File: config.mk
export PLATFORM = ihp-sg13g2
export DESIGN_NAME = ras_ckpt
export DESIGN_NICKNAME = d
export VERILOG_FILES = /design/src/rtl/ras_ckpt.sv
export SDC_FILE = /design/constraint.sdc
export NUM_CORES = 1
export LEC_CHECK = 0
export ABC_AREA = 1
export BUFFER_PORTS_ARGS = -buffer_cell sg13g2_buf_2
export CAP_MARGIN = 20
export CORE_ASPECT_RATIO = 1.2
export CORE_UTILIZATION = 50
export CTS_CLUSTER_DIAMETER = 60
export DETAILED_ROUTE_END_ITERATION = 8
export GPL_ROUTABILITY_DRIVEN = 1
export GPL_TIMING_DRIVEN = 0
export PLACE_DENSITY = 0.79
export SYNTH_ARGS = -nofsm -noshare
export SYNTH_HDL_FRONTEND = slang
export SYNTH_SLANG_ARGS = --single-unit
export TNS_END_PERCENT = 1
File: constraint.sdc
create_clock -name CLK -period 2 [get_ports CLK]
set_clock_uncertainty 0.2 [all_clocks]
set_input_delay 0.4 -clock CLK [delete_from_list [all_inputs] [get_ports CLK]]
set_output_delay 0.4 -clock CLK [all_outputs]
set_load 0.005 [all_outputs]
File: src/rtl/ras_ckpt.sv
// Return address stack with push/pop, replace-top, saturating occupancy and
// checkpoint restore. The storage is circular, so any depth >= 2 is supported.
module ras_ckpt #(
  parameter int RAS_ENTRIES      = 8,
  parameter int RAS_INDEX_WIDTH  = $clog2(RAS_ENTRIES),
  parameter int RAS_TARGET_WIDTH = 31
) (
  input  logic                        CLK,
  input  logic                        RST,
  input  logic                        push_valid,
  input  logic [RAS_TARGET_WIDTH-1:0] push_target,
  input  logic                        pop_valid,
  input  logic                        restore_valid,
  input  logic [RAS_INDEX_WIDTH-1:0]  restore_index,
  input  logic [RAS_INDEX_WIDTH:0]    restore_count,
  input  logic [RAS_TARGET_WIDTH-1:0] restore_target,
  output logic [RAS_TARGET_WIDTH-1:0] top_target,
  output logic [RAS_INDEX_WIDTH-1:0]  ras_index,
  output logic [RAS_INDEX_WIDTH:0]    ras_count,
  output logic                        empty,
  output logic                        full,
  output logic                        overflow,
  output logic                        underflow
);

  localparam int IW    = RAS_INDEX_WIDTH;
  localparam int CNT_W = RAS_INDEX_WIDTH + 1;
  localparam logic [IW-1:0]    MAX_IDX = IW'(RAS_ENTRIES - 1);
  localparam logic [CNT_W-1:0] MAX_CNT = CNT_W'(RAS_ENTRIES);

  logic [RAS_TARGET_WIDTH-1:0] stack [RAS_ENTRIES];
  logic [IW-1:0]               ptr;
  logic [CNT_W-1:0]            count;
  logic [IW-1:0]               ptr_inc;
  logic [IW-1:0]               ptr_dec;

  // Wrap compares against the real depth so non-power-of-two stacks never
  // step into the unused pointer codes.
  function automatic logic [IW-1:0] wrap_inc(input logic [IW-1:0] p);
    return (p == MAX_IDX) ? '0 : p + IW'(1);
  endfunction

  function automatic logic [IW-1:0] wrap_dec(input logic [IW-1:0] p);
    return (p == '0) ? MAX_IDX : p - IW'(1);
  endfunction

  assign ptr_inc    = wrap_inc(ptr);
  assign ptr_dec    = wrap_dec(ptr);
  assign top_target = stack[ptr];
  assign ras_index  = ptr;
  assign ras_count  = count;
  assign empty      = (count == '0);
  assign full       = (count == MAX_CNT);

  always_ff @(posedge CLK) begin
    if (RST) begin
      ptr       <= '0;
      count     <= '0;
      overflow  <= 1'b0;
      underflow <= 1'b0;
      for (int i = 0; i < RAS_ENTRIES; i++) stack[i] <= '0;
    end else begin
      overflow  <= 1'b0;
      underflow <= 1'b0;
      if (restore_valid) begin
        ptr                  <= restore_index;
        count                <= restore_count;
        stack[restore_index] <= restore_target;
      end else if (push_valid && pop_valid) begin
        stack[ptr] <= push_target;
        if (count == '0) count <= CNT_W'(1);
      end else if (push_valid) begin
        ptr            <= ptr_inc;
        stack[ptr_inc] <= push_target;
        if (count < MAX_CNT) count <= count + CNT_W'(1);
        else                 overflow <= 1'b1;
      end else if (pop_valid) begin
        // Pointer still walks back on underflow so stale entries act as a guess.
        ptr <= ptr_dec;
        if (count != '0) count <= count - CNT_W'(1);
        else             underflow <= 1'b1;
      end
    end
  end

  restore_in_range: assert property (@(posedge CLK) disable iff (RST)
    restore_valid |-> (restore_index <= MAX_IDX && restore_count <= MAX_CNT));

endmodule

==> impl_metrics.ini, run 1 <==
[outcome]
status = finished, violations left
violations = negative setup slack

[placement]
globalplace.congestion = 0.527
dpl.cell_count = 2292
place_area_sq_mm = 0.0307
place_hpwl_mm = 60.2
port-buffer-count = 113

[detailed_routing]
drt-metal2-wl_mm = 36.5
dr.pass1.iters = 5
routed.top_layer = Metal5
antenna_left = 0
wl_metal4_mm = 10.1
via_count = 15400
route.detailed.drc = 0
wl_metal3_mm = 31.1
wl_per_cell_microns = 33.0
routed_wirelength_mm = 77.8
drt_iter0_markers = 1420
via_per_inst = 6.54

[hold_path]
hold_path_depth = 2
worstHoldPathType = in2reg
hold_start = RST

[setup_path]
crit_path_frequent_cell = buf_8
critical_path.slowest_cell = dfrbpq_2
cp-start-kind = flip-flop
arrival_ps = 1460
endpoint_kind = primary output
path_class = reg2out
r2r_slack_ps = 120
reg2reg_to = stack[3][29]
required_ps = 1400
crit_fanout = 8
r2r_cells = 15
r2r-start = ras_index[0]
path_cells = buf_8 > inv_8 > buf_8 > buf_16 > buf_4 > buf_8 > o21ai_1 > o21ai_1 > mux2_1 > buf_2
slowest_delay_ps = 190

[synthesis]
synth-main-ff-cell = dfrbpq_1
yosysSeqAreaShare = 0.478
yosysTopAreaCell = dfrbpq_1
synth_most_common_cell = nand3_1
ys_types = 24
ys_seq_elements = 260
yosys_warnings = 1
yosysTopAreaCellShare = 0.478
netlist_top_cells_count = nand3_1 (511), nand2_1 (270), dfrbpq_1 (260)
synth_cells = 1764
synthTopCellsByArea = dfrbpq_1 (48%), nand3_1 (17%), nand2_1 (7.3%), o21ai_1 (6.8%), mux2_1 (4.2%)
synth_area_sq_mm = 0.0267
syn_area_per_cell_sq_um = 15.1

[final_layout]
fin_area_sq_mm = 0.0344
drive_above_1_share = 0.188
final_cells = 2361
fin_nets = 2428
syn_to_final_growth_pct = 28.9
antenna_cells = 0

[pwr]
cellLeakagePower_nw = 1400
ir_drop_mv = 8.36
powerDensity_mw_per_mm2 = 418

[cts]
clock_path_buffers = 3
clk_pin_slew_worst_paths_ps = 20
clockRootBuffer = buf_8
cts_htree_levels = 3
clk_latency_ps = 310
ctsHoldBuffers = 0
numClockSinks = 260
cts_tree = built
numCtsBuffers = 42

[global_route]
grt_max_degree = 11
track_usage = 0.140
grt_pass1_wl_mm = 111
grt_pass1_vias = 14500
overflow = 0
antenna_found_initial = 0

[timing]
drv_fanout = 0
setup_violations = 19
fin_ws_ps = -58.2
fmax_ghz = 0.486
final-max-slew-violation-count = 0
rsz0062_at_grt = yes
period_needed_ps = 2060
tightestPinTransition_ps = 286
relSlewSlack = 0.886
hold_viol_final = 0
period_share = 1.03

[floorplanning]
die_y_microns = 288
nWellTaps = 0
coreArea_sq_mm = 0.0525
die_w_microns = 246
die_area_sq_mm = 0.0708
io_pins = 116
num_rows = 66
initial_utilization = 0.508

[run]
max_cap_violations = 0
registers in the layout, indices dropped and copies added, names as in the netlist, named ones only:
| name | cells |
|---|---|
| underflow | 1 |
| stack | 248 |
| ras_index | 3 |
| overflow | 1 |
| ras_count | 4 |
cell type report:
cell class | count | area [sq um]
fill | 2479 | 18100
sequential | 260 | 12700
multi-input combinational | 1225 | 11200
timing repair buffer | 288 | 3380
buffer | 196 | 2660
clock buffer | 50 | 2050
tie | 260 | 1890
inverter | 81 | 470
clock inverter | 1 | 5.44
per-stage QoR:
| stage | utilization | setup TNS, ps | power (mW) | setup WS (ps) | hold WS (ps) |
|---|---|---|---|---|---|
| floorplan | - | 0 | 8.47 | 323 | 69.0 |
| detailed placement | 0.585 | -228340 | 9.20 | -1120 | 83.1 |
| finish | 0.655 | -468 | 14.4 | -58.2 | 52.4 |
| global route | 0.655 | -4610 | 14.7 | -159 | 9.35 |
| global placement | 0.564 | -18100 | 9.01 | -147 | 78.0 |
| CTS | 0.647 | -895 | 14.2 | -65.5 | 26.1 |
how the worst max path moves through the flow:
stage / from / to
global route: flip-flop / top_target[10]
floorplan: push_valid / stack[6][0]
detailed placement: push_valid / stack[5][12]
finish: flip-flop / top_target[11]
CTS: flip-flop / top_target[29]
global placement: push_valid / stack[6][9]
worst max-delay path, delay by kind of cell (launching register included):
family	cells	cell delay [ps]
buffers and inverters	7	550
AO/OA/AOI/OAI	2	240
flip-flops	1	190
multiplexers	1	150
cell families (layout without fill, tap and decap cells):
logic type,Yosys count,in the layout,synth area share
simple gates,882,882,0.279
buf+inv,278,616,0.104
flops,260,260,0.478
other cells,1,260,0.000272
compound gates,274,274,0.0934
xor+xnor,7,7,0.00381
mux,62,62,0.0422
layer usage:
layer | track usage | vias up
Metal1 | - | 7100
Metal2 | 0.349 | 7168
Metal3 | 0.198 | 1146
Metal4 | 0.0331 | 20
Metal5 | 0.000485 | -
report_power, final:
group,switching [mW],internal [mW],total (mW)
Clock,1.63,3.26,4.89
Sequential,0.0898,7.35,7.44
Combinational,1.19,0.859,2.05
Total,2.91,11.5,14.4
cell usage in the layout (no fill, tap or decap), types with 5 or more instances in the layout:
master and count:
nand3_1 511, mux2_1 61, xnor2_1 5, buf_2 221, nand2_2 16, dfrbpq_1 259, buf_8 99, buf_1 123
inv_1 78, tiehi 260, o21ai_1 199, nor2_2 6, buf_16 50, a21oi_1 71, buf_4 41, nor2_1 70
nand2_1 269
repair_timing:
| action | in CTS | in global routing |
|---|---|---|
| endpoints found under the hold margin | 0 | 0 |
| pin swaps | 25 | 17 |
| setup buffers | 15 | 3 |
| setup endpoints to repair | 279 | 260 |
| resized for setup | 209 | 65 |
No activity file was read; power rests on OpenSTA's default activity.
==> inputs of run 2 (changes only) <==
--- a/config.mk
+++ b/config.mk
@@ -5,7 +5,6 @@
 export SDC_FILE = /design/constraint.sdc
 export NUM_CORES = 1
 export LEC_CHECK = 0
-export ABC_AREA = 1
 export BUFFER_PORTS_ARGS = -buffer_cell sg13g2_buf_2
 export CAP_MARGIN = 20
 export CORE_ASPECT_RATIO = 1.2
==> run 2 against run 1 <==
The flow still finishes with violations (negative setup slack). Register-to-register slack got worse by 90 ps. Fmax is 1.5% higher. Utilization shrank 3.1 points. Critical path depth unchanged. Critical endpoint is now stack[3][18]. Largest power group unchanged. Highest routed layer is now Metal4.
==> impl_metrics.ini, run 2 <==
[outcome]
status = finished, violations left
violations = negative setup slack

[pwr]
ir_drop_mv = 3.59
fin_total_pwr_mw = 13.5
powerDensity_mw_per_mm2 = 433
cellLeakagePower_nw = 1390

[cts]
clock_path_buffers = 3
ctsHoldBuffers = 0
clk_latency_ps = 310
clk_pin_slew_worst_paths_ps = 30
numCtsBuffers = 42
clockRootBuffer = buf_8
cts_htree_levels = 3
numClockSinks = 260
cts_tree = built

[synthesis]
ys_types = 31
yosys_warnings = 1
syn_area_per_cell_sq_um = 23.1
yosysTopAreaCellShare = 0.501
netlist_top_cells_count = mux2_1 (314), dfrbpq_1 (260), nor2b_1 (252)
synth_cells = 1100
yosysTopAreaCell = dfrbpq_1
yosysSeqAreaShare = 0.501
synth_most_common_cell = mux2_1
ys_seq_elements = 260
synth_area_sq_mm = 0.0254
synthTopCellsByArea = dfrbpq_1 (50%), mux2_1 (22%), mux4_1 (9.3%), nor2b_1 (9.0%), buf_8 (2.3%)
synth-main-ff-cell = dfrbpq_1

[setup_path]
r2r_slack_ps = 30
critPathBufInv = 5
endpoint_kind = flip-flop
critical_path.slowest_cell = buf_1
required_ps = 1980
path_class = in2reg
arrival_ps = 2010
r2r_cells = 8
slowest_delay_ps = 260
r2r-start = ras_index[0]
crit_fanout = 8
cp.depth = 10
cp-start-kind = primary input
cp_top_family = buffers and inverters
reg2reg_to = stack[1][16]
path_cells = buf_2 > buf_2 > buf_1 > nand2b_1 > nor4_1 > a221oi_1 > nor2_2 > buf_8 > buf_1 > mux2_1

[floorplanning]
nWellTaps = 0
die_w_microns = 241
coreArea_sq_mm = 0.0497
die_area_sq_mm = 0.0679
die_y_microns = 282
initial_utilization = 0.511
io_pins = 116
num_rows = 64

[timing]
relSlewSlack = 0.864
hold_viol_final = 0
rsz0062_at_grt = yes
fin_tns_setup_ps = -300
tightestPinTransition_ps = 342
fmax_ghz = 0.493
fin_ws_ps = -27.0
timing.hold.ws_ps = 78.6
setup_violations = 27
period_needed_ps = 2030
final-max-slew-violation-count = 0
drv_fanout = 0
period_share = 1.01

[global_route]
track_usage = 0.102
grt_pass1_vias = 10200
antenna_found_initial = 0
grt_max_degree = 9
overflow = 0
grt_pass1_wl_mm = 78.6

[detailed_routing]
routed_wirelength_mm = 52.7
via_per_inst = 5.89
dr.pass1.iters = 5
antenna_left = 0
wl_per_cell_microns = 33.1
route.detailed.drc = 0
via_count = 9397
drt_iter0_markers = 557

[final_layout]
final_cell_mix = mux2_1 (314), tiehi (260), dfrbpq_1 (258)
fin_area_sq_mm = 0.0311
fin_nets = 1661
fillCellCount = 2338
antenna_cells = 0
final_common_cell = mux2_1
syn_to_final_growth_pct = 22.2
regMostFlops = stack
drive_above_1_share = 0.157
largest_reg_flops = 248

[hold_path]
min_to = ras_count[3]
hold_start = restore_count[3]
worstHoldPathType = in2reg
hold_path_depth = 3

[placement]
dp_slack_ps = -313
place_area_sq_mm = 0.0288
port-buffer-count = 112
place_hpwl_mm = 40.1
globalplace.congestion = 0.505

[run]
max_cap_violations = 0
run 2: metrics by stage:
step | std cells | util
final | 1595 | 0.625
after CTS | 1595 | 0.624
after global routing | 1595 | 0.625
after floorplan | 1359 | -
after global placement | 1471 | 0.570
after detailed placement | 1545 | 0.580
run 2: how the worst max path moves through the flow:
stage,from,end,slack [ps]
floorplan,restore_valid,stack[3][10],330
global placement,restore_valid,stack[6][6],80
detailed placement,RST,stack[4][10],-310
CTS,flip-flop,top_target[13],-20
global route,flip-flop,top_target[13],-70
finish,pop_valid,stack[3][18],-30
run 2: power breakdown:
group          switching (mW)  total [mW]  internal [mW]
combinational           0.548        1.23          0.680
clock                    1.61        4.84           3.23
sequential             0.0748        7.39           7.31
total                    2.23        13.5           11.2
run 2: tightest hold or removal path, cell delays in order:
cell	delay (ps)
buf_2	60
nand2_1	40
a221oi_1	50
run 2: cells by family after synthesis:
| group | synth area share |
|---|---|
| AOI/OAI and AO/OA | 0.00928 |
| xor gates and xnor gates | 0.00628 |
| buffers and inverters | 0.0561 |
| DFF | 0.501 |
| muxes | 0.317 |
| other | 0.000286 |
| and+or+nand+nor | 0.110 |
run 2: final cells by class:
cell class                 instances  area (sq um)  area share
buffer                           119          1390      0.0448
clock buffer                      49          2030      0.0653
clock inverter                     3          18.1    0.000584
inverter                           9          49.0     0.00158
multi-input combinational        709         11200       0.362
sequential                       260         12700       0.410
tie                              260          1890      0.0608
timing repair buffer             186          1700      0.0546
run 2: routing by layer:
layer / wire [microns] / part of all wire / vias to the layer above / GRT usage
Metal5: 0 / 0 / - / 0
Metal3: 22300 / 0.42 / 172 / 0.156
Metal2: 29200 / 0.55 / 4401 / 0.262
Metal4: 1210 / 0.023 / 0 / 0.000888
Metal1: - / - / 4824 / -
run 2: repair_timing:
action,CTS,global route
endpoints found under the setup margin,31,175
setup buffers,0,0
gates resized for setup,38,8
